Note: the PDK is modified. The flow below ran on IHP SG13G2 with a modified .lib file, in which the cells' delays, pin capacitances and power were randomly rescaled. The results are therefore not those of the original IHP SG13G2. The other PDK files (.lef, .gds, wire RC) are unchanged.

File: config.mk
export PLATFORM = ihp-sg13g2
export DESIGN_NAME = mdio_master
export DESIGN_NICKNAME = d
export VERILOG_FILES = /design/src/rtl/mdio_master.sv
export SDC_FILE = /design/constraint.sdc
export NUM_CORES = 1
export LEC_CHECK = 0
export BUFFER_PORTS_ARGS = -buffer_cell sg13g2_buf_1
export CORE_UTILIZATION = 40
export CTS_CLUSTER_SIZE = 8
export DETAILED_ROUTE_END_ITERATION = 16
export LIB_FILES = /design/modified/sg13g2_stdcell_typ_1p20V_25C.lib
export PLACE_DENSITY = 0.59
export SYNTH_ARGS = -nofsm -noshare
export SYNTH_HDL_FRONTEND = slang
export SYNTH_SLANG_ARGS = --single-unit
export TNS_END_PERCENT = 10
File: constraint.sdc
create_clock -name HCLK -period 2.9 [get_ports HCLK]
set_clock_uncertainty 0.15 [all_clocks]
set_input_delay 0.145 -clock HCLK [delete_from_list [all_inputs] [get_ports HCLK]]
set_output_delay 0.145 -clock HCLK [all_outputs]
set_load 0.01 [all_outputs]
File: src/rtl/mdio_master.sv
// MDIO (IEEE 802.3 clause 22) management master: serialises one read or write frame per request.
// MDC is derived from HCLK by an internal divider that only runs while a frame is in flight.
module mdio_master #(
  parameter int unsigned MDC_DIV     = 10,
  parameter int unsigned NO_PREAMBLE = 0
) (
  input  logic        HCLK,
  input  logic        HRESET,
  input  logic        REQ_VALID,
  output logic        REQ_READY,
  input  logic        REQ_WRITE,
  input  logic [4:0]  PHY_ADDR,
  input  logic [4:0]  REG_ADDR,
  input  logic [15:0] WDATA,
  output logic [15:0] RDATA,
  output logic        RDATA_VALID,
  output logic        BUSY,
  output logic        MDC,
  output logic        MDIO_O,
  output logic        MDIO_OE,
  input  logic        MDIO_I
);

  typedef enum logic [2:0] {
    StIdle, StPreamble, StHeader, StTurnaround, StData, StDone
  } state_e;

  localparam logic [8:0] DivHalf = 9'(MDC_DIV);
  localparam logic [8:0] DivRise = 9'(MDC_DIV - 1);
  localparam logic [8:0] DivLast = 9'(2 * MDC_DIV - 1);

  state_e      state_q, state_d;
  logic [8:0]  div_q, div_d;
  logic [4:0]  cnt_q, cnt_d;
  logic        wr_q, wr_d;
  logic [4:0]  phy_q, phy_d;
  logic [4:0]  reg_q, reg_d;
  logic [15:0] wdata_q, wdata_d;
  logic [15:0] shift_q, shift_d;
  logic [15:0] rdata_q, rdata_d;
  logic        rv_q, rv_d;
  logic        busy_q, busy_d;
  logic        mdc_q, mdc_d;
  logic        mo_q, mo_d;
  logic        oe_q, oe_d;

  logic        accept;
  logic        bit_end;
  logic [4:0]  last_idx;
  logic [13:0] header_d;

  assign REQ_READY = !busy_q && !HRESET;
  assign accept    = REQ_VALID && REQ_READY;

  always_comb begin
    unique case (state_q)
      StPreamble:   last_idx = 5'd31;
      StHeader:     last_idx = 5'd13;
      StTurnaround: last_idx = 5'd1;
      default:      last_idx = 5'd15;
    endcase
  end

  always_comb begin
    state_d = state_q;
    div_d   = div_q;
    cnt_d   = cnt_q;
    wr_d    = wr_q;
    phy_d   = phy_q;
    reg_d   = reg_q;
    wdata_d = wdata_q;
    shift_d = shift_q;
    rdata_d = rdata_q;
    rv_d    = 1'b0;
    bit_end = (div_q == DivLast);

    unique case (state_q)
      StIdle, StDone: begin
        state_d = StIdle;
        if (accept) begin
          state_d = (NO_PREAMBLE != 0) ? StHeader : StPreamble;
          div_d   = '0;
          cnt_d   = '0;
          wr_d    = REQ_WRITE;
          phy_d   = PHY_ADDR;
          reg_d   = REG_ADDR;
          wdata_d = WDATA;
          shift_d = '0;
        end
      end
      default: begin
        div_d = bit_end ? 9'd0 : div_q + 9'd1;
        // Read data is captured on the cycle MDC is about to rise.
        if (state_q == StData && !wr_q && div_q == DivRise) begin
          shift_d = {shift_q[14:0], MDIO_I};
        end
        if (bit_end) begin
          if (cnt_q == last_idx) begin
            cnt_d = '0;
            case (state_q)
              StPreamble:   state_d = StHeader;
              StHeader:     state_d = StTurnaround;
              StTurnaround: state_d = StData;
              default: begin
                state_d = StDone;
                if (!wr_q) begin
                  rdata_d = shift_q;
                  rv_d    = 1'b1;
                end
              end
            endcase
          end else begin
            cnt_d = cnt_q + 5'd1;
          end
        end
      end
    endcase

    // Line outputs are a function of the next bit position, so they only move at bit starts.
    header_d = {2'b01, (wr_d ? 2'b01 : 2'b10), phy_d, reg_d};
    busy_d   = (state_d != StIdle) && (state_d != StDone);
    mdc_d    = busy_d && (div_d >= DivHalf);
    mo_d     = 1'b1;
    oe_d     = 1'b0;
    unique case (state_d)
      StPreamble: oe_d = 1'b1;
      StHeader: begin
        oe_d = 1'b1;
        mo_d = header_d[4'd13 - cnt_d[3:0]];
      end
      StTurnaround: begin
        if (wr_d) begin
          oe_d = 1'b1;
          mo_d = (cnt_d == 5'd0);
        end
      end
      StData: begin
        if (wr_d) begin
          oe_d = 1'b1;
          mo_d = wdata_d[4'd15 - cnt_d[3:0]];
        end
      end
      default: ;
    endcase
  end

  always_ff @(posedge HCLK) begin
    if (HRESET) begin
      state_q <= StIdle;
      div_q   <= '0;
      cnt_q   <= '0;
      wr_q    <= 1'b0;
      phy_q   <= '0;
      reg_q   <= '0;
      wdata_q <= '0;
      shift_q <= '0;
      rdata_q <= '0;
      rv_q    <= 1'b0;
      busy_q  <= 1'b0;
      mdc_q   <= 1'b0;
      mo_q    <= 1'b1;
      oe_q    <= 1'b0;
    end else begin
      state_q <= state_d;
      div_q   <= div_d;
      cnt_q   <= cnt_d;
      wr_q    <= wr_d;
      phy_q   <= phy_d;
      reg_q   <= reg_d;
      wdata_q <= wdata_d;
      shift_q <= shift_d;
      rdata_q <= rdata_d;
      rv_q    <= rv_d;
      busy_q  <= busy_d;
      mdc_q   <= mdc_d;
      mo_q    <= mo_d;
      oe_q    <= oe_d;
    end
  end

  assign RDATA       = rdata_q;
  assign RDATA_VALID = rv_q;
  assign BUSY        = busy_q;
  assign MDC         = mdc_q;
  assign MDIO_O      = mo_q;
  assign MDIO_OE     = oe_q;

endmodule

File: ihp-sg13g2_excerpts/config.mk
# From ihp-sg13g2/config.mk (excerpt)
# A value set with ?= is a default, which the design's own settings replace.
export DONT_USE_CELLS += \
sg13g2_lgcp_1 \
sg13g2_sighold \
sg13g2_slgcp_1 \
sg13g2_dfrbp_2
export IO_PLACER_V ?= Metal2
export IO_PLACER_H ?= Metal3
export MIN_ROUTING_LAYER    ?= Metal2
export MAX_ROUTING_LAYER    ?= Metal5
File: ihp-sg13g2_excerpts/tech.lef
# From ihp-sg13g2/lef/sg13g2_tech.lef (excerpt)
LAYER Metal2
  TYPE ROUTING ;
  DIRECTION VERTICAL ;
  PITCH 0.48 ;
  WIDTH 0.20 ;
END Metal2
LAYER Metal3
  TYPE ROUTING ;
  DIRECTION HORIZONTAL ;
  PITCH 0.42 ;
  WIDTH 0.20 ;
END Metal3
LAYER Metal4
  TYPE ROUTING ;
  DIRECTION VERTICAL ;
  PITCH 0.48 ;
  WIDTH 0.20 ;
END Metal4
LAYER Metal5
  TYPE ROUTING ;
  DIRECTION HORIZONTAL ;
  PITCH 0.42 ;
  WIDTH 0.20 ;
END Metal5
# From ihp-sg13g2/lef/sg13g2_stdcell.lef (excerpt)
SITE CoreSite
  CLASS CORE ;
  SIZE 0.48 BY 3.78 ;
END CoreSite
File: ihp-sg13g2_excerpts/setRC.tcl
# From ihp-sg13g2/setRC.tcl (excerpt)
# kohm/um and pF/um, for estimates until the routed wires are extracted.
set_layer_rc -layer Metal2 -resistance 2.53519E-03 -capacitance 1.69121E-04
set_layer_rc -layer Metal3 -resistance 1.54329E-03 -capacitance 1.82832E-04
set_layer_rc -layer Metal4 -resistance 6.31424E-04 -capacitance 1.66454E-04
set_layer_rc -layer Metal5 -resistance 6.84051E-04 -capacitance 8.57431E-05
set_wire_rc -signal -resistance 2.07259E-03 -capacitance 1.73072E-04
set_wire_rc -clock -resistance 2.48603E-03 -capacitance 1.44812E-04
File: ihp-sg13g2_excerpts/modified/cells.lib
/* modified .lib: these are not the original PDK's values */
/* An excerpt, not the whole library; the values are the modified ones that the flow read. It holds,
   for a selection of cell families, the type with the most total area after synthesis (run 1). Some
   cells of the worst setup path after layout (run 1) are included. Some of that path's arcs have
   their delay table, with only the index points near the path's slews and loads. Where several
   tables fit an arc's edges, the slowest sets its delay; tables that set no delay on this path are
   left out. The other tables are samples, cut to their first index points. Other cells, attributes
   and tables are omitted. */
/* /design/modified/sg13g2_stdcell_typ_1p20V_25C.lib (modified) */
library (sg13g2_stdcell_typ_1p20V_25C) {
  delay_model : table_lookup;
  capacitive_load_unit (1,pf);
  leakage_power_unit : "1pW";
  time_unit : "1ns";
  voltage_unit : "1V";
  nom_voltage : 1.2;
  power_lut_template (POWER_7x7ds1) {
    variable_1 : input_transition_time;
    variable_2 : total_output_net_capacitance;
  }
  lu_table_template (TIMING_DELAY_7x7ds1) {
    variable_1 : input_net_transition;
    variable_2 : total_output_net_capacitance;
  }
  power_lut_template (passive_POWER_7x1ds1) {
    variable_1 : input_transition_time;
  }
  cell (sg13g2_a21oi_1) {
    area : 9.072;
    cell_leakage_power : 143.096;
    pin (Y) {
      direction : "output";
      function : "!((A1*A2)+B1)";
    }
    pin (A1) {
      direction : "input";
      capacitance : 0.00250155;
      rise_capacitance : 0.00247831;
      fall_capacitance : 0.00252479;
    }
    pin (A2) {
      direction : "input";
      capacitance : 0.00253108;
      rise_capacitance : 0.00256953;
      fall_capacitance : 0.00249262;
    }
    pin (B1) {
      direction : "input";
      capacitance : 0.00238898;
      rise_capacitance : 0.0024475;
      fall_capacitance : 0.00233047;
    }
  }
  cell (sg13g2_a221oi_1) {
    area : 14.5152;
    pin (Y) {
      direction : "output";
      function : "!((A1*A2)+(B1*B2)+C1)";
      timing () {
        related_pin : "C1";
        timing_sense : negative_unate;
        timing_type : combinational;
        when : "(!A1 * !A2 * B1 * !B2)";
        cell_rise (TIMING_DELAY_7x7ds1) {
          index_1 ("0.0186, 0.0966, 0.174");
          index_2 ("0.001, 0.0234, 0.039");
          values ( \
            "0.0474516, 0.17775, 0.266524", \
            "0.0696021, 0.20294, 0.292102", \
            "0.0852478, 0.227953, 0.317024" \
          );
        }
      }
    }
    pin (A1) {
      direction : "input";
      capacitance : 0.00246224;
      rise_capacitance : 0.00244124;
      fall_capacitance : 0.00248324;
    }
    pin (A2) {
      direction : "input";
      capacitance : 0.00249205;
      rise_capacitance : 0.00253213;
      fall_capacitance : 0.00245198;
    }
    pin (B1) {
      direction : "input";
      capacitance : 0.00242736;
      rise_capacitance : 0.00242045;
      fall_capacitance : 0.00243427;
    }
    pin (B2) {
      direction : "input";
      capacitance : 0.00250709;
      rise_capacitance : 0.00256076;
      fall_capacitance : 0.00245343;
    }
    pin (C1) {
      direction : "input";
      capacitance : 0.0023704;
      rise_capacitance : 0.0024347;
      fall_capacitance : 0.0023061;
    }
  }
  cell (sg13g2_and2_1) {
    area : 9.072;
    cell_leakage_power : 101.831;
    pin (X) {
      direction : "output";
      function : "(A*B)";
      timing () {
        related_pin : "A";
        timing_sense : positive_unate;
        timing_type : combinational;
        cell_rise (TIMING_DELAY_7x7ds1) {
          index_1 ("0.0186, 0.0966, 0.174");
          index_2 ("0.001, 0.0234, 0.039");
          values ( \
            "0.08022, 0.163449, 0.21633", \
            "0.11917, 0.203576, 0.256365", \
            "0.144729, 0.230136, 0.283198" \
          );
        }
      }
    }
    pin (A) {
      direction : "input";
      capacitance : 0.00200862;
      rise_capacitance : 0.00201005;
      fall_capacitance : 0.00200718;
    }
    pin (B) {
      direction : "input";
      capacitance : 0.00200353;
      rise_capacitance : 0.00204571;
      fall_capacitance : 0.00196136;
    }
  }
  cell (sg13g2_buf_8) {
    area : 23.5872;
    cell_leakage_power : 644.202;
    pin (X) {
      direction : "output";
      function : "A";
      timing () {
        related_pin : "A";
        timing_sense : positive_unate;
        timing_type : combinational;
        cell_rise (TIMING_DELAY_7x7ds1) {
          index_1 ("0.0186, 0.0966, 0.174");
          index_2 ("0.001, 0.1872, 0.312");
          values ( \
            "0.0385506, 0.0888106, 0.119079", \
            "0.0646382, 0.11571, 0.145875", \
            "0.0816104, 0.134037, 0.164137" \
          );
        }
      }
    }
    pin (A) {
      direction : "input";
      capacitance : 0.0060817;
      rise_capacitance : 0.00618328;
      fall_capacitance : 0.00598013;
    }
  }
  cell (sg13g2_dfrbpq_1) {
    area : 48.9888;
    cell_leakage_power : 694.302;
    pin (Q) {
      direction : "output";
      function : "IQ";
      timing () {
        related_pin : "CLK";
        timing_sense : non_unate;
        timing_type : rising_edge;
        cell_rise (TIMING_DELAY_7x7ds1) {
          index_1 ("0.0186, 0.0966");
          index_2 ("0.0234, 0.039");
          values ( \
            "0.152874, 0.182762", \
            "0.179194, 0.209162" \
          );
        }
      }
    }
    pin (CLK) {
      direction : "input";
      capacitance : 0.00199417;
      rise_capacitance : 0.00213793;
      fall_capacitance : 0.00182645;
      internal_power () {
        rise_power (passive_POWER_7x1ds1) {
          index_1 ("0.0186, 0.0966");
          values ( \
            "0.00784323, 0.00756895" \
          );
        }
      }
    }
    pin (D) {
      direction : "input";
      capacitance : 0.00102213;
      rise_capacitance : 0.00101486;
      fall_capacitance : 0.0010294;
    }
    pin (RESET_B) {
      direction : "input";
      capacitance : 0.0036624;
      rise_capacitance : 0.00366954;
      fall_capacitance : 0.00365643;
    }
    ff (IQ,IQN) {
      clear : "RESET_B'";
      clocked_on : "CLK";
      next_state : "D";
    }
  }
  cell (sg13g2_inv_1) {
    area : 5.4432;
    cell_leakage_power : 89.4645;
    pin (Y) {
      direction : "output";
      function : "!(A)";
      timing () {
        related_pin : "A";
        timing_sense : negative_unate;
        timing_type : combinational;
        cell_rise (TIMING_DELAY_7x7ds1) {
          index_1 ("0.0186, 0.0966");
          index_2 ("0.001, 0.0234");
          values ( \
            "0.0255002, 0.105272", \
            "0.0493934, 0.15795" \
          );
        }
      }
    }
    pin (A) {
      direction : "input";
      capacitance : 0.00223661;
      rise_capacitance : 0.00227698;
      fall_capacitance : 0.00219625;
    }
  }
  cell (sg13g2_mux2_1) {
    area : 18.144;
    cell_leakage_power : 187.218;
    pin (X) {
      direction : "output";
      function : "(!S*A0)+(S*A1)";
      timing () {
        related_pin : "A0";
        timing_sense : positive_unate;
        timing_type : combinational;
        cell_rise (TIMING_DELAY_7x7ds1) {
          index_1 ("0.0186, 0.0966");
          index_2 ("0.001, 0.0234, 0.039");
          values ( \
            "0.0536561, 0.101618, 0.131766", \
            "0.0777754, 0.125964, 0.156177" \
          );
        }
      }
      internal_power () {
        related_pin : "S";
        rise_power (POWER_7x7ds1) {
          index_1 ("0.0186, 0.0966, 0.174");
          index_2 ("0.001, 0.0234");
          values ( \
            "0.00671681, 0.00699845", \
            "0.00664922, 0.00691658", \
            "0.00662613, 0.0068411" \
          );
        }
      }
    }
    pin (A0) {
      direction : "input";
      capacitance : 0.00275274;
      rise_capacitance : 0.00279478;
      fall_capacitance : 0.0027107;
    }
    pin (A1) {
      direction : "input";
      capacitance : 0.00285576;
      rise_capacitance : 0.00289763;
      fall_capacitance : 0.0028139;
    }
    pin (S) {
      direction : "input";
      capacitance : 0.00499981;
      rise_capacitance : 0.00504562;
      fall_capacitance : 0.00495399;
    }
  }
  cell (sg13g2_nand2_1) {
    area : 7.2576;
    cell_leakage_power : 79.6207;
    pin (Y) {
      direction : "output";
      function : "!(A*B)";
      internal_power () {
        related_pin : "B";
        rise_power (POWER_7x7ds1) {
          index_1 ("0.0186, 0.0966");
          index_2 ("0.001, 0.0234");
          values ( \
            "0.00138107, 0.00148553", \
            "0.00127306, 0.00138915" \
          );
        }
      }
    }
    pin (A) {
      direction : "input";
      capacitance : 0.00271277;
      rise_capacitance : 0.00275198;
      fall_capacitance : 0.00267357;
    }
    pin (B) {
      direction : "input";
      capacitance : 0.00279943;
      rise_capacitance : 0.00291027;
      fall_capacitance : 0.00268859;
    }
  }
  cell (sg13g2_nand4_1) {
    area : 10.8864;
    pin (Y) {
      direction : "output";
      function : "!(A*B*C*D)";
      timing () {
        related_pin : "D";
        timing_sense : negative_unate;
        timing_type : combinational;
        cell_fall (TIMING_DELAY_7x7ds1) {
          index_1 ("0.0186, 0.0966, 0.174");
          index_2 ("0.001, 0.0234, 0.039");
          values ( \
            "0.0912519, 0.286979, 0.421783", \
            "0.119673, 0.318984, 0.454185", \
            "0.13915, 0.34478, 0.480572" \
          );
        }
      }
    }
    pin (A) {
      direction : "input";
      capacitance : 0.00269877;
      rise_capacitance : 0.00272832;
      fall_capacitance : 0.00266921;
    }
    pin (B) {
      direction : "input";
      capacitance : 0.00282972;
      rise_capacitance : 0.00292056;
      fall_capacitance : 0.00273887;
    }
    pin (C) {
      direction : "input";
      capacitance : 0.00284733;
      rise_capacitance : 0.00295011;
      fall_capacitance : 0.00274454;
    }
    pin (D) {
      direction : "input";
      capacitance : 0.00281938;
      rise_capacitance : 0.00293399;
      fall_capacitance : 0.00270477;
    }
  }
  cell (sg13g2_nor2_1) {
    area : 7.2576;
    cell_leakage_power : 77.1189;
    pin (Y) {
      direction : "output";
      function : "!(A+B)";
    }
    pin (A) {
      direction : "input";
      capacitance : 0.00237173;
      rise_capacitance : 0.0023495;
      fall_capacitance : 0.00239396;
    }
    pin (B) {
      direction : "input";
      capacitance : 0.00227687;
      rise_capacitance : 0.00233436;
      fall_capacitance : 0.00221937;
    }
  }
  cell (sg13g2_nor4_2) {
    area : 21.7728;
    pin (Y) {
      direction : "output";
      function : "!(A+B+C+D)";
      timing () {
        related_pin : "D";
        timing_sense : negative_unate;
        timing_type : combinational;
        cell_rise (TIMING_DELAY_7x7ds1) {
          index_1 ("0.0966, 0.174, 0.3294");
          index_2 ("0.001, 0.0468");
          values ( \
            "0.0960563, 0.405739", \
            "0.115895, 0.436048", \
            "0.143644, 0.499933" \
          );
        }
      }
    }
    pin (A) {
      direction : "input";
      capacitance : 0.00449193;
      rise_capacitance : 0.00444003;
      fall_capacitance : 0.00454381;
    }
    pin (B) {
      direction : "input";
      capacitance : 0.00445938;
      rise_capacitance : 0.00444585;
      fall_capacitance : 0.00447291;
    }
    pin (C) {
      direction : "input";
      capacitance : 0.00442421;
      rise_capacitance : 0.00444612;
      fall_capacitance : 0.0044023;
    }
    pin (D) {
      direction : "input";
      capacitance : 0.0043165;
      rise_capacitance : 0.00446057;
      fall_capacitance : 0.00417242;
    }
  }
  cell (sg13g2_o21ai_1) {
    area : 9.072;
    cell_leakage_power : 158.3;
    pin (Y) {
      direction : "output";
      function : "!((A1+A2)*B1)";
      timing () {
        related_pin : "A2";
        timing_sense : negative_unate;
        timing_type : combinational;
        cell_rise (TIMING_DELAY_7x7ds1) {
          index_1 ("0.0186, 0.0966, 0.174");
          index_2 ("0.001, 0.0234, 0.039");
          values ( \
            "0.0573141, 0.212037, 0.317261", \
            "0.0861395, 0.246952, 0.352522", \
            "0.106371, 0.281059, 0.387058" \
          );
        }
      }
    }
    pin (A1) {
      direction : "input";
      capacitance : 0.00330412;
      rise_capacitance : 0.0033949;
      fall_capacitance : 0.00321334;
    }
    pin (A2) {
      direction : "input";
      capacitance : 0.00327379;
      rise_capacitance : 0.00345699;
      fall_capacitance : 0.00309059;
    }
    pin (B1) {
      direction : "input";
      capacitance : 0.00314544;
      rise_capacitance : 0.00323363;
      fall_capacitance : 0.00305725;
    }
  }
  cell (sg13g2_or2_1) {
    area : 9.072;
    cell_leakage_power : 142.47;
    pin (X) {
      direction : "output";
      function : "(A+B)";
      timing () {
        related_pin : "A";
        timing_sense : positive_unate;
        timing_type : combinational;
        cell_rise (TIMING_DELAY_7x7ds1) {
          index_1 ("0.0186, 0.0966");
          index_2 ("0.001, 0.0234");
          values ( \
            "0.0383294, 0.0831919", \
            "0.0636007, 0.108819" \
          );
        }
      }
    }
    pin (A) {
      direction : "input";
      capacitance : 0.00222187;
      rise_capacitance : 0.00221337;
      fall_capacitance : 0.00223037;
    }
    pin (B) {
      direction : "input";
      capacitance : 0.00206741;
      rise_capacitance : 0.00211406;
      fall_capacitance : 0.00202074;
    }
  }
  cell (sg13g2_tiehi) {
    area : 7.2576;
    cell_leakage_power : 51.6788;
    pin (L_HI) {
      direction : "output";
      function : "1";
    }
  }
  cell (sg13g2_xnor2_1) {
    area : 14.5152;
    cell_leakage_power : 198.662;
    pin (Y) {
      direction : "output";
      function : "!(A^B)";
      timing () {
        related_pin : "A";
        timing_sense : non_unate;
        timing_type : combinational;
        cell_rise (TIMING_DELAY_7x7ds1) {
          index_1 ("0.0186, 0.0966, 0.174");
          index_2 ("0.001, 0.0234, 0.039");
          values ( \
            "0.0467806, 0.160317, 0.237658", \
            "0.0704665, 0.187981, 0.265636", \
            "0.0851806, 0.211876, 0.290201" \
          );
        }
      }
    }
    pin (A) {
      direction : "input";
      capacitance : 0.0037666;
      rise_capacitance : 0.00378884;
      fall_capacitance : 0.00374436;
    }
    pin (B) {
      direction : "input";
      capacitance : 0.00340917;
      rise_capacitance : 0.00342344;
      fall_capacitance : 0.0033949;
    }
  }
}
(results with the modified .lib)
; ---- Use of the excerpt's cells after synthesis (run 1)
[synth_cells_by_type]
columns = cell_type, n, area_um2
row1 = dfrbpq_1, 81, 3968.1
row2 = mux2_1, 37, 671.3
row3 = nand2_1, 66, 479.0
row4 = a21oi_1, 44, 399.2
row5 = nor2_1, 51, 370.1
row6 = buf_8, 13, 306.6
row7 = o21ai_1, 25, 226.8
row8 = a221oi_1, 14, 203.2
row9 = nand4_1, 9, 98.0
row10 = inv_1, 14, 76.2
row11 = and2_1, 7, 63.5
row12 = xnor2_1, 4, 58.1
row13 = or2_1, 6, 54.4
row14 = nor4_2, 1, 21.8
row15 = tiehi, 1, 7.3
row16 = types not in the excerpt (20), 169, 1730.0
row17 = total, 542, 8733.6

; ---- Worst setup path after layout (run 1), arc by arc
; With extracted wires. A load is pins plus wire; the timer also models wire resistance, so a delay can differ from the table's value at that load.
[layout_launch]
path_kind = register -> register
launch_clk_at_ns = 0.1671
[layout_path_arcs]
columns = cell_type, pins, edges, wire_delay_in_ns, input_transition_ns, load_cap_pF, arc_delay_ns, t_out_ns
row1 = dfrbpq_1, CLK to Q, rise to rise, 0.0000, 0.0157, 0.0303, 0.1649, 0.3320
row2 = nand4_1, D to Y, rise to fall, 0.0005, 0.0886, 0.0114, 0.2090, 0.5414
row3 = nor4_2, D to Y, fall to rise, 0.0002, 0.1741, 0.0265, 0.2937, 0.8353
row4 = nor2_1, A to Y, rise to fall, 0.0003, 0.3104, 0.0037, 0.1098, 0.9454
row5 = o21ai_1, A2 to Y, fall to rise, 0.0000, 0.0771, 0.0382, 0.3382, 1.2836
row6 = nand2_2, A to Y, rise to fall, 0.0005, 0.3888, 0.0295, 0.2241, 1.5082
row7 = nand3b_1, B to Y, fall to rise, 0.0001, 0.1817, 0.0081, 0.1159, 1.6242
row8 = nand4_1, C to Y, rise to fall, 0.0001, 0.0865, 0.0052, 0.1496, 1.7739
row9 = a221oi_1, C1 to Y, fall to rise, 0.0001, 0.1129, 0.0026, 0.0824, 1.8564
row10 = nand2b_1, A_N to Y, rise to rise, 0.0000, 0.0799, 0.0015, 0.0877, 1.9441
[layout_capture]
arrival_ns = 1.9441
required_ns = 2.8375
path_slack_ns = 0.8934

(results with the modified .lib)
==> impl_metrics.env, run 1 <==
export IMPL_outcome="finished with violations"
export IMPL_violations="fanout limit"
export IMPL_route_detailed_drc=0
export IMPL_num_vias=4040
export IMPL_dp_cells=660
export IMPL_clkTransAtPathRegs_ns=0.02
export IMPL_setup_violations=0
export IMPL_drv_fanout=1
export IMPL_post_drt_wl_per_cell_um=23.3
export IMPL_rsz0062_at_grt="no"
export IMPL_worstSkewPairLatency_ns=0.17
export IMPL_min_period_ns=2.01
export IMPL_setup_tns_final_ns=0
export IMPL_multi_input_area_um2=3920
export IMPL_end_kind="flop"
export IMPL_critPathLaunchType="flop"
export IMPL_peakVddDrop_mv=5.57
export IMPL_tap_cells=0
export IMPL_synth_seq_cells=81
export IMPL_r2r_cells=9
export IMPL_synthDistinctLibCells=35
export IMPL_drv_slew=0
export IMPL_clock_root_buffer="buf_8"
export IMPL_yosys_warnings=1
export IMPL_nets=733
export IMPL_cts_tree="done"
export IMPL_htreeDepth=4
export IMPL_grt_max_degree=17
export IMPL_grt_pass1_wl_um=27400
export IMPL_core_um2=21200
export IMPL_cpPeakStageDelay_ns=0.34
export IMPL_min_delay_start="PHY_ADDR[3]"
export IMPL_fmax_mhz=498
export IMPL_path_cells="nand4_1 > nor4_2 > nor2_1 > o21ai_1 > nand2_2 > nand3b_1 > nand4_1 > a221oi_1 > nand2b_1"
export IMPL_portBuffers=52
export IMPL_cp_num_buf_inv=0
export IMPL_hold_viol=0
export IMPL_min_path_type="primary input to flop"
export IMPL_gp_congestion=0.493
export IMPL_insertedDiodeCount=0
export IMPL_grtUsageTotal_pct=7.15
export IMPL_antenna_found_initial=0
export IMPL_cp_num_cells=9
export IMPL_grt_pass1_vias=4312
export IMPL_max_slew_margin_pct=72.9
export IMPL_timing_rr_start="div_q[4]"
export IMPL_arrival_ns=1.94
export IMPL_syn_to_final_growth_pct=20.0
export IMPL_p_per_area_nw_per_um2=221
export IMPL_wirelength_um=16600
export IMPL_dr_pass1_iters=4
export IMPL_ant_nets=0
export IMPL_maxCapViolCount=0
export IMPL_synth_seq_area_share_pct=45.4
export IMPL_syn_area_um2=8730
export IMPL_cts_sinks=81
export IMPL_p_leak_nw=656
export IMPL_grt_ovfl_total=0
export IMPL_num_fill_cells=1298
export IMPL_ctsResizeCount=0
export IMPL_final_cells=715
export IMPL_path_common_cell="nand4_1"
export IMPL_worstPathMaxFanout=7
export IMPL_initial_core_util_pct=41.3
export IMPL_ios=53
export IMPL_drtIter0Drc=272
export IMPL_fp_row_count=38
export IMPL_hold_depth=3
export IMPL_drive_gt1_share_pct=3.78
export IMPL_avgSynthCellArea_um2=16.1
export IMPL_critPathLaunch="div_q[4]"
export IMPL_cp_top_family="simple AND/OR/NAND/NOR gates"
export IMPL_dp_hpwl_um=12700
export IMPL_worstPathRequired_ns=2.84
export IMPL_dieArea_um2=33400
export IMPL_cp_slowest_cell="o21ai_1"
export IMPL_vias_per_cell=5.65
export IMPL_criticalPathCategory="flop to flop"
export IMPL_fin_crit_sh_pct=69.2
export IMPL_clock_path_buffers=2
export IMPL_cts_buffers=17
export IMPL_die_width_um=183
export IMPL_ff_latch_area_um2=3970
export IMPL_tightest_slew_ns=0.678
export IMPL_synthCells=542
export IMPL_die_h_um=183
## logic make-up (layout without fill, tap and decap cells)
| family | count (synthesis) | in the layout | synth area share, % |
|---|---|---|---|
| AO/OA/AOI/OAI | 118 | 118 | 14.1 |
| XOR/XNOR | 6 | 6 | 0.997 |
| buffers and inverters | 76 | 169 | 9.66 |
| flip-flops | 81 | 81 | 45.4 |
| multiplexers | 38 | 38 | 7.92 |
| other | 1 | 81 | 0.0831 |
| AND/OR/NAND/NOR | 222 | 222 | 21.9 |
## metrics by stage
stage	setup WS [ns]	total power [mW]	hold WS, ns	util, %	instance area, um^2
6_report	0.893	2.31	0.0552	49.5	10500
5_1_grt	0.665	2.40	0.0462	49.5	10500
4_1_cts	0.933	2.33	0.0515	49.5	10500
3_5_place_dp	0.936	1.21	0.0615	43.8	9270
3_3_place_gp	0.920	1.21	0.0580	43.8	9270
2_1_floorplan	1.25	1.18	0.0478	-	9320
## worst paths after layout
check                end  slack, ns
max               MDIO_O       0.89
min             phy_q[3]       0.06
min reg2reg  shift_q[15]       0.07
max reg2reg       MDIO_O       0.89
## synth_stat cells
library cell,n,area share (%)
a21o_1,10,1.5
a21oi_1,44,4.6
a221oi_1,14,2.3
a22oi_1,25,3.1
and2_1,7,0.73
and3_1,2,0.29
and4_1,1,0.17
buf_1,42,3.5
buf_16,2,1.0
buf_4,4,0.66
buf_8,13,3.5
dfrbpq_1,81,45
inv_1,14,0.87
inv_2,1,0.083
mux2_1,37,7.7
mux2_2,1,0.23
nand2_1,66,5.5
nand2_2,3,0.37
nand2b_1,7,0.73
nand3_1,12,1.2
nand3b_1,6,0.87
nand4_1,9,1.1
nor2_1,51,4.2
nor2b_1,32,3.3
nor3_1,7,0.73
nor4_1,5,0.62
nor4_2,1,0.25
o21ai_1,25,2.6
or2_1,6,0.62
or2_2,3,0.37
or4_1,3,0.50
or4_2,1,0.19
tiehi,1,0.083
xnor2_1,4,0.66
xor2_1,2,0.33
## report_power, final
part | switching (mW) | internal, mW
clock | 0.311 | 0.773
sequential | 0.00818 | 1.10
combinational | 0.0739 | 0.0503
## final cells by class
type	count	share of cell area [%]
Clock buffer	17	7.15
Clock inverter	15	0.779
Tie cell	81	5.61
Multi-Input combinational cell	384	37.4
Inverter	15	0.796
Sequential cell	81	37.9
Timing Repair Buffer	122	10.4
## what timing repair did
| item | in CTS | in global routing |
|---|---|---|
| hold endpoints to repair | 23 | 0 |
| setup endpoints to repair | 0 | 0 |
| hold buffers | 23 | 0 |
| setup buffers | 0 | 0 |
## layout by cell type, fill, tap and decap left out, drive strengths merged
| master | count |
|---|---|
| a21o | 10 |
| a21oi | 44 |
| a221oi | 14 |
| a22oi | 25 |
| and2 | 7 |
| and3 | 2 |
| and4 | 1 |
| buf | 116 |
| dfrbpq | 81 |
| dlygate4sd3 | 23 |
| inv | 30 |
| mux2 | 38 |
| nand2 | 69 |
| nand2b | 7 |
| nand3 | 12 |
| nand3b | 6 |
| nand4 | 9 |
| nor2 | 51 |
| nor2b | 32 |
| nor3 | 7 |
| nor4 | 6 |
| o21ai | 25 |
| or2 | 9 |
| or4 | 4 |
| tiehi | 81 |
| xnor2 | 4 |
| xor2 | 2 |
## worst register-to-register path: stages, from the launching register on
cell      delay (ns)
dfrbpq_1        0.16
nand4_1         0.21
nor4_2          0.29
nor2_1          0.11
o21ai_1         0.34
nand2_2         0.22
nand3b_1        0.12
nand4_1         0.15
a221oi_1        0.08
nand2b_1        0.09
## registers in the layout, summed over array words and instances, names as in the netlist
name         flops
MDIO_OE          1
div_q            9
phy_q            5
RDATA_VALID      1
MDIO_O           1
reg_q            5
state_q          3
BUSY             1
RDATA           16
cnt_q            5
shift_q         16
wdata_q         16
wr_q             1
MDC              1
## layer usage
metal	global-route usage [%]	part of all wire, %	wire length, um
Metal2	18.4	53	8880
Metal3	10.8	43	7180
Metal4	0.202	3.4	567
Metal5	0	0.084	14
Power figures use the tool's default switching activity.
==> inputs of run 2 (changes only) <==
--- a/config.mk
+++ b/config.mk
@@ -5,12 +5,13 @@
 export SDC_FILE = /design/constraint.sdc
 export NUM_CORES = 1
 export LEC_CHECK = 0
+export ABC_AREA = 1
 export BUFFER_PORTS_ARGS = -buffer_cell sg13g2_buf_1
 export CORE_UTILIZATION = 40
 export CTS_CLUSTER_SIZE = 8
 export DETAILED_ROUTE_END_ITERATION = 16
 export LIB_FILES = /design/modified/sg13g2_stdcell_typ_1p20V_25C.lib
-export PLACE_DENSITY = 0.59
+export PLACE_DENSITY = 0.62
 export SYNTH_ARGS = -nofsm -noshare
 export SYNTH_HDL_FRONTEND = slang
 export SYNTH_SLANG_ARGS = --single-unit
==> constraint.sdc (replaced) <==
create_clock -name HCLK -period 1.64 [get_ports HCLK]
set_clock_uncertainty 0.15 [all_clocks]
set_input_delay 0.082 -clock HCLK [delete_from_list [all_inputs] [get_ports HCLK]]
set_output_delay 0.082 -clock HCLK [all_outputs]
set_load 0.01 [all_outputs]
(results with the modified .lib)
==> run 2 against run 1 <==
Effect of this change: the flow still finishes with violations (fanout limit); global-route usage decreased by 0.55 points; final area down 1.1%; hold slack worse by 0.041 ns; critical path type unchanged; largest cell class unchanged.
==> impl_metrics.env, run 2 <==
export IMPL_p_total_mw=4.06
export IMPL_ios=53
export IMPL_drv_slew=0
export IMPL_worstPathRequired_ns=1.58
export IMPL_p_comb_share_pct=5.4
export IMPL_drv_fanout=1
export IMPL_yosys_area_top_type="dfrbpq_1"
export IMPL_max_slew_margin_pct=87.5
export IMPL_r2r_cells=16
export IMPL_placed_cell_area_um2=8860
export IMPL_r2r_end="MDIO_O"
export IMPL_synth_seq_cells=81
export IMPL_final_cell_mix="110 x buf_1, 82 x a21oi_1, 81 x tiehi"
export IMPL_num_vias=3731
export IMPL_clkTransAtPathRegs_ns=0.02
export IMPL_syn_area_um2=7780
export IMPL_core_um2=18900
export IMPL_syn_to_final_growth_pct=33.2
export IMPL_wirelength_um=14300
export IMPL_min_delay_start="WDATA[5]"
export IMPL_dieArea_um2=30400
export IMPL_p_per_area_nw_per_um2=392
export IMPL_final_cells=744
export IMPL_synth_commonest_cells="82 x a21oi_1, 81 x dfrbpq_1, 66 x nor2_1"
export IMPL_cp_slowest_cell="dfrbpq_1"
export IMPL_min_period_ns=1.51
export IMPL_vias_per_cell=5.01
export IMPL_hold_depth=4
export IMPL_post_drt_wl_per_cell_um=19.2
export IMPL_yosysMostFrequentCell="a21oi_1"
export IMPL_synth_comb_area_leader="simple AND/OR/NAND/NOR gates"
export IMPL_synthDistinctLibCells=33
export IMPL_critPathLaunch="div_q[1]"
export IMPL_dp_hpwl_um=11100
export IMPL_die_h_um=174
export IMPL_p_leak_nw=559
export IMPL_maxCapViolCount=0
export IMPL_grt_max_degree=17
export IMPL_nets=762
export IMPL_initial_core_util_pct=41.1
export IMPL_seqPwrFrac_pct=47.9
export IMPL_drive_gt1_share_pct=12.1
export IMPL_switching_share_pct=16.3
export IMPL_critPathLaunchType="flop"
export IMPL_drtIter0Drc=192
export IMPL_fmax_mhz=661
export IMPL_cts_buffers=17
export IMPL_worstPathMaxFanout=5
export IMPL_synthCells=511
export IMPL_hold_viol=0
export IMPL_cts_tree="done"
export IMPL_fin_crit_sh_pct=92.3
export IMPL_tap_cells=0
export IMPL_grt_pass1_vias=3944
export IMPL_final_common_cell="buf_1"
export IMPL_portBuffers=52
export IMPL_grt_ovfl_total=0
export IMPL_violations="fanout limit"
export IMPL_grt_pass1_wl_um=23300
export IMPL_dp_cells=664
export IMPL_gp_congestion=0.505
export IMPL_die_width_um=174
export IMPL_grtUsageTotal_pct=6.60
export IMPL_path_cells="nand2_2 > nor2_2 > nand2_2 > nor2_2 > buf_2 > nand2_2 > nor3_2 > buf_2 > nor2_2 > buf_1 > nor2_2 > nand2_2 > a21oi_2 > o21ai_1 > a21oi_1 > nand2_1"
export IMPL_min_path_type="primary input to flop"
export IMPL_design_area_um2=10400
export IMPL_synth_top_area_share_pct=51.0
export IMPL_insertedDiodeCount=0
export IMPL_cts_sinks=81
export IMPL_synth_simple_gate_area_share_pct=22.4
export IMPL_route_detailed_drc=0
export IMPL_tightest_slew_ns=0.314
export IMPL_ant_nets=0
export IMPL_postLayoutCoreUtil_pct=54.7
export IMPL_synth_compound_area_share_pct=15.3
export IMPL_outcome="finished with violations"
export IMPL_synth_seq_area_share_pct=51.0
export IMPL_clock_root_buffer="buf_8"
export IMPL_worstSkewPairLatency_ns=0.17
export IMPL_r2r_slack_ns=0.13
export IMPL_p_int_mw=3.40
export IMPL_hold_path_end="wdata_q[5]"
export IMPL_yosys_warnings=1
export IMPL_peakVddDrop_mv=5.65
export IMPL_antenna_found_initial=0
export IMPL_dr_pass1_iters=4
export IMPL_avgSynthCellArea_um2=15.2
export IMPL_setup_tns_final_ns=0
export IMPL_synth_area_leaders="dfrbpq_1 51%, a21oi_1 9.6%, nor2_1 6.2%"
export IMPL_fp_row_count=36
export IMPL_rsz0062_at_grt="yes"
export IMPL_end_kind="flop"
export IMPL_synth_xor_area_share_pct=1.12
export IMPL_arrival_ns=1.45
export IMPL_cpPeakStageDelay_ns=0.14
export IMPL_switching_power_mw=0.661
export IMPL_clock_path_buffers=2
export IMPL_criticalPathCategory="flop to flop"
export IMPL_setup_violations=0
export IMPL_clkPwrFrac_pct=46.7
export IMPL_synth_ff_type="dfrbpq_1"
export IMPL_htreeDepth=4
export IMPL_timing_rr_start="div_q[1]"
export IMPL_synth_mux_area_share_pct=2.10
## run 2: changes by cell type after synthesis, moves of 21 or more
cell     before  now
a22oi_1      25    3
a21oi_1      44   82
mux2_1       37    9
inv_1        14   45
buf_1        42   21
## run 2: how the worst max path moves through the flow
stage,to,depth (start not counted)
after detailed placement,MDIO_O,15
after floorplan,MDIO_OE,15
after CTS,MDIO_O,15
final,MDIO_O,16
after global placement,MDIO_O,15
after global routing,MDIO_O,18
## run 2: timing repair
action,in CTS,in global routing
gates resized for setup,0,15
hold buffers,28,0
hold endpoints to repair,27,0
setup buffers,0,20
setup endpoints to repair,0,3
## run 2: area by class of cell
type / instances / area [um^2]
timing repair buffer: 148 / 1360
multi-input combinational: 344 / 3220
inverter: 58 / 386
clock buffer: 17 / 749
sequential: 81 / 3970
clock inverter: 15 / 81.6
fill: 1078 / 8580
tie: 81 / 588
## run 2: routing by layer
| layer | part of all wire (%) | vias to the layer above | track usage [%] | wire [um] |
|---|---|---|---|---|
| Metal4 | 1.5 | 0 | 0 | 212 |
| Metal2 | 55 | 1590 | 16.6 | 7800 |
| Metal5 | 0 | - | 0 | 0 |
| Metal3 | 44 | 56 | 10.5 | 6240 |
| Metal1 | - | 2085 | - | - |
## run 2: logic make-up (layout without fill, tap and decap cells)
kind of cell	count (synthesis)	in the layout
DFF	81	81
AOI/OAI and AO/OA	124	124
buffers and inverters	85	238
other	1	81
xor gates and xnor gates	6	6
and+or+nand+nor	205	205
muxes	9	9
## run 2: power groups by stage
| stage | logic, mW | clock network (mW) | registers, mW |
|---|---|---|---|
| after global placement | 0.175 | 0 | 1.95 |
| after detailed placement | 0.177 | 0 | 1.96 |
| final | 0.217 | 1.90 | 1.95 |
| after global routing | 0.250 | 2.02 | 1.95 |
| after CTS | 0.215 | 1.94 | 1.95 |
| after floorplan | 0.110 | 0 | 1.95 |
## run 2: worst max-delay path, delay by kind of cell (launching register included)
kind            cells  cell delay [ns]
buf+inv             3             0.21
compound gates      3             0.19
simple gates       10             0.75
flops               1             0.14
## run 2: metrics by stage
step	hold WS [ns]	setup WS, ns
after floorplan	0.0175	0.267
after global placement	0.0282	0.0706
after detailed placement	0.0284	0.0782
after CTS	0.00277	0.0638
after global routing	0.0244	-0.0232
final	0.0140	0.127
==> inputs of run 3 (changes only) <==
--- a/config.mk
+++ b/config.mk
@@ -11,7 +11,7 @@
 export CTS_CLUSTER_SIZE = 8
 export DETAILED_ROUTE_END_ITERATION = 16
 export LIB_FILES = /design/modified/sg13g2_stdcell_typ_1p20V_25C.lib
-export PLACE_DENSITY = 0.62
+export PLACE_DENSITY = 0.59
 export SYNTH_ARGS = -nofsm -noshare
 export SYNTH_HDL_FRONTEND = slang
 export SYNTH_SLANG_ARGS = --single-unit
==> constraint.sdc (replaced) <==
create_clock -name HCLK -period 1.75 [get_ports HCLK]
set_clock_uncertainty 0.15 [all_clocks]
set_input_delay 0.0875 -clock HCLK [delete_from_list [all_inputs] [get_ports HCLK]]
set_output_delay 0.0875 -clock HCLK [all_outputs]
set_load 0.01 [all_outputs]
(results with the modified .lib)
==> run 3 against run 2 <==
Effect of this change: the run still ends with fanout limit unresolved; combinational power fell by 10%; die area did not move; critical path depth fell by 1; fmax fell by 6.3%; non-clock buffer count fell by 24; global-route usage fell by 0.11 points; cell count fell by 3.2%; worst setup slack improved by 0.0088 ns; utilization fell by 1.4 points; clock-buffer cell count did not move; via count fell by 1.2%.
==> impl_metrics.env, run 3 (synthesis results as in run 2) <==
export IMPL_outcome="finished with violations"
export IMPL_violations="fanout limit"
export IMPL_initial_core_util_pct=41.1
export IMPL_criticalPathCategory="flop to flop"
export IMPL_clock_root_buffer="buf_8"
export IMPL_fin_crit_sh_pct=92.2
export IMPL_worstPathMaxFanout=6
export IMPL_path_cells="inv_8 > nor3_2 > xnor2_1 > nand2_2 > nor2_2 > nand2_2 > nor3_2 > nor2_2 > buf_2 > nor2_2 > nand2_2 > a21oi_2 > o21ai_1 > a21oi_1 > nand2_1"
export IMPL_hold_viol=0
export IMPL_cts_sinks=81
export IMPL_syn_to_final_growth_pct=29.7
export IMPL_min_path_type="primary input to flop"
export IMPL_final_cell_mix="92 x buf_1, 82 x a21oi_1, 81 x dfrbpq_1, 81 x tiehi, 66 x nor2_1"
export IMPL_seqPwrFrac_pct=47.9
export IMPL_gp_congestion=0.496
export IMPL_ios=53
export IMPL_p_per_area_nw_per_um2=377
export IMPL_ff_latch_area_um2=3970
export IMPL_min_period_ns=1.61
export IMPL_worstPathRequired_ns=1.68
export IMPL_r2r_cells=15
export IMPL_cp_slowest_cell="dfrbpq_1"
export IMPL_drtIter0Drc=125
export IMPL_fmax_mhz=620
export IMPL_p_total_mw=3.80
export IMPL_multi_input_area_um2=3190
export IMPL_cts_buffers=17
export IMPL_die_h_um=174
export IMPL_setup_violations=0
export IMPL_htreeDepth=4
export IMPL_num_fill_cells=1089
export IMPL_p_comb_share_pct=5.1
export IMPL_drv_slew=0
export IMPL_p_leak_nw=567
export IMPL_insertedDiodeCount=0
export IMPL_dieArea_um2=30400
export IMPL_core_um2=18900
export IMPL_grtUsageTotal_pct=6.49
export IMPL_peakVddDrop_mv=5.22
export IMPL_portBuffers=52
export IMPL_antenna_found_initial=0
export IMPL_fp_row_count=36
export IMPL_hold_depth=4
export IMPL_max_slew_margin_pct=91.6
export IMPL_post_drt_wl_per_cell_um=19.4
export IMPL_drv_fanout=1
export IMPL_wl_metal2_um=7420
export IMPL_rsz0062_at_grt="yes"
export IMPL_switching_share_pct=16.4
export IMPL_dr_pass1_iters=4
export IMPL_cp_num_buf_inv=2
export IMPL_dr_wl_metal3_um=6420
export IMPL_cp_top_family="simple AND/OR/NAND/NOR gates"
export IMPL_grt_pass1_wl_um=23000
export IMPL_grt_ovfl_total=0
export IMPL_grt_pass1_vias=3831
export IMPL_switching_power_mw=0.625
export IMPL_p_int_mw=3.18
export IMPL_wl_metal4_um=134
export IMPL_grt_max_degree=17
export IMPL_cp_num_cells=15
export IMPL_critPathLaunchType="flop"
export IMPL_end_kind="flop"
export IMPL_num_vias=3686
export IMPL_die_width_um=174
export IMPL_maxCapViolCount=0
export IMPL_clkPwrFrac_pct=46.9
export IMPL_tightest_slew_ns=0.209
export IMPL_drive_gt1_share_pct=10.6
export IMPL_final_common_cell="buf_1"
export IMPL_wirelength_um=14000
export IMPL_setup_ws_ns=0.136
export IMPL_whs_ns=0.00651
export IMPL_dp_hpwl_um=10800
export IMPL_pre_cts_ws_ns=0.118
export IMPL_vias_per_cell=5.12
export IMPL_arrival_ns=1.55
export IMPL_ant_nets=0
export IMPL_clkTransAtPathRegs_ns=0.02
export IMPL_tap_cells=0
export IMPL_worstSkewPairLatency_ns=0.17
export IMPL_cts_tree="done"
export IMPL_route_detailed_drc=0
export IMPL_clock_path_buffers=2
export IMPL_cpPeakStageDelay_ns=0.17
export IMPL_top_layer_used="Metal4"
export IMPL_nets=738
==> run 3: final timing paths <==
path,startpoint,end,slack (ns)
worst max-delay path,state_q[0],MDIO_O,0.14
worst min-delay path,PHY_ADDR[2],phy_q[2],0.007
worst max register to register,state_q[0],MDIO_O,0.14
worst min register to register,wr_q,RDATA_VALID,0.04
==> run 3: metrics by stage <==
step	instances	area, um^2	util, %	TNS [ns]
2_1_floorplan	591	8360	-	0
3_3_place_gp	654	8790	46.4	0
3_5_place_dp	654	8790	46.4	0
4_1_cts	711	10000	52.9	0
5_1_grt	720	10100	53.3	-0.0282
6_report	720	10100	53.3	0
==> run 3: timing repair <==
| action | CTS | global route |
|---|---|---|
| endpoints found under the setup margin | 0 | 3 |
| hold buffers | 25 | 0 |
| setup buffers | 0 | 9 |
| endpoints found under the hold margin | 26 | 0 |
| resized for setup | 0 | 1 |
==> run 3: final cells by class <==
class                      instances  area share (%)
timing repair buffer             124            11.3
multi-input combinational        344            31.6
sequential                        81            39.3
inverter                          58            3.76
tie                               81            5.82
clock inverter                    15           0.809
clock buffer                      17            7.42
==> run 3: worst reg2reg max path, stage delays in order (launching register included) <==
cell	delay, ns
dfrbpq_1	0.17
inv_8	0.06
nor3_2	0.08
xnor2_1	0.09
nand2_2	0.06
nor2_2	0.13
nand2_2	0.14
nor3_2	0.14
nor2_2	0.08
buf_2	0.07
nor2_2	0.05
nand2_2	0.08
a21oi_2	0.06
o21ai_1	0.06
a21oi_1	0.06
nand2_1	0.05
==> run 3: per-layer routing <==
| metal | global-route usage, % | vias up |
|---|---|---|
| Metal1 | - | 2034 |
| Metal4 | 0 | 0 |
| Metal2 | 15.9 | 1613 |
| Metal3 | 10.6 | 39 |
| Metal5 | 0 | - |
==> run 3: power groups by stage <==
stage	combinational [mW]	sequential (mW)	clock, mW
4_1_cts	0.194	1.82	1.82
5_1_grt	0.224	1.82	1.90
2_1_floorplan	0.103	1.83	0
3_5_place_dp	0.162	1.83	0
6_report	0.195	1.82	1.79
3_3_place_gp	0.161	1.83	0
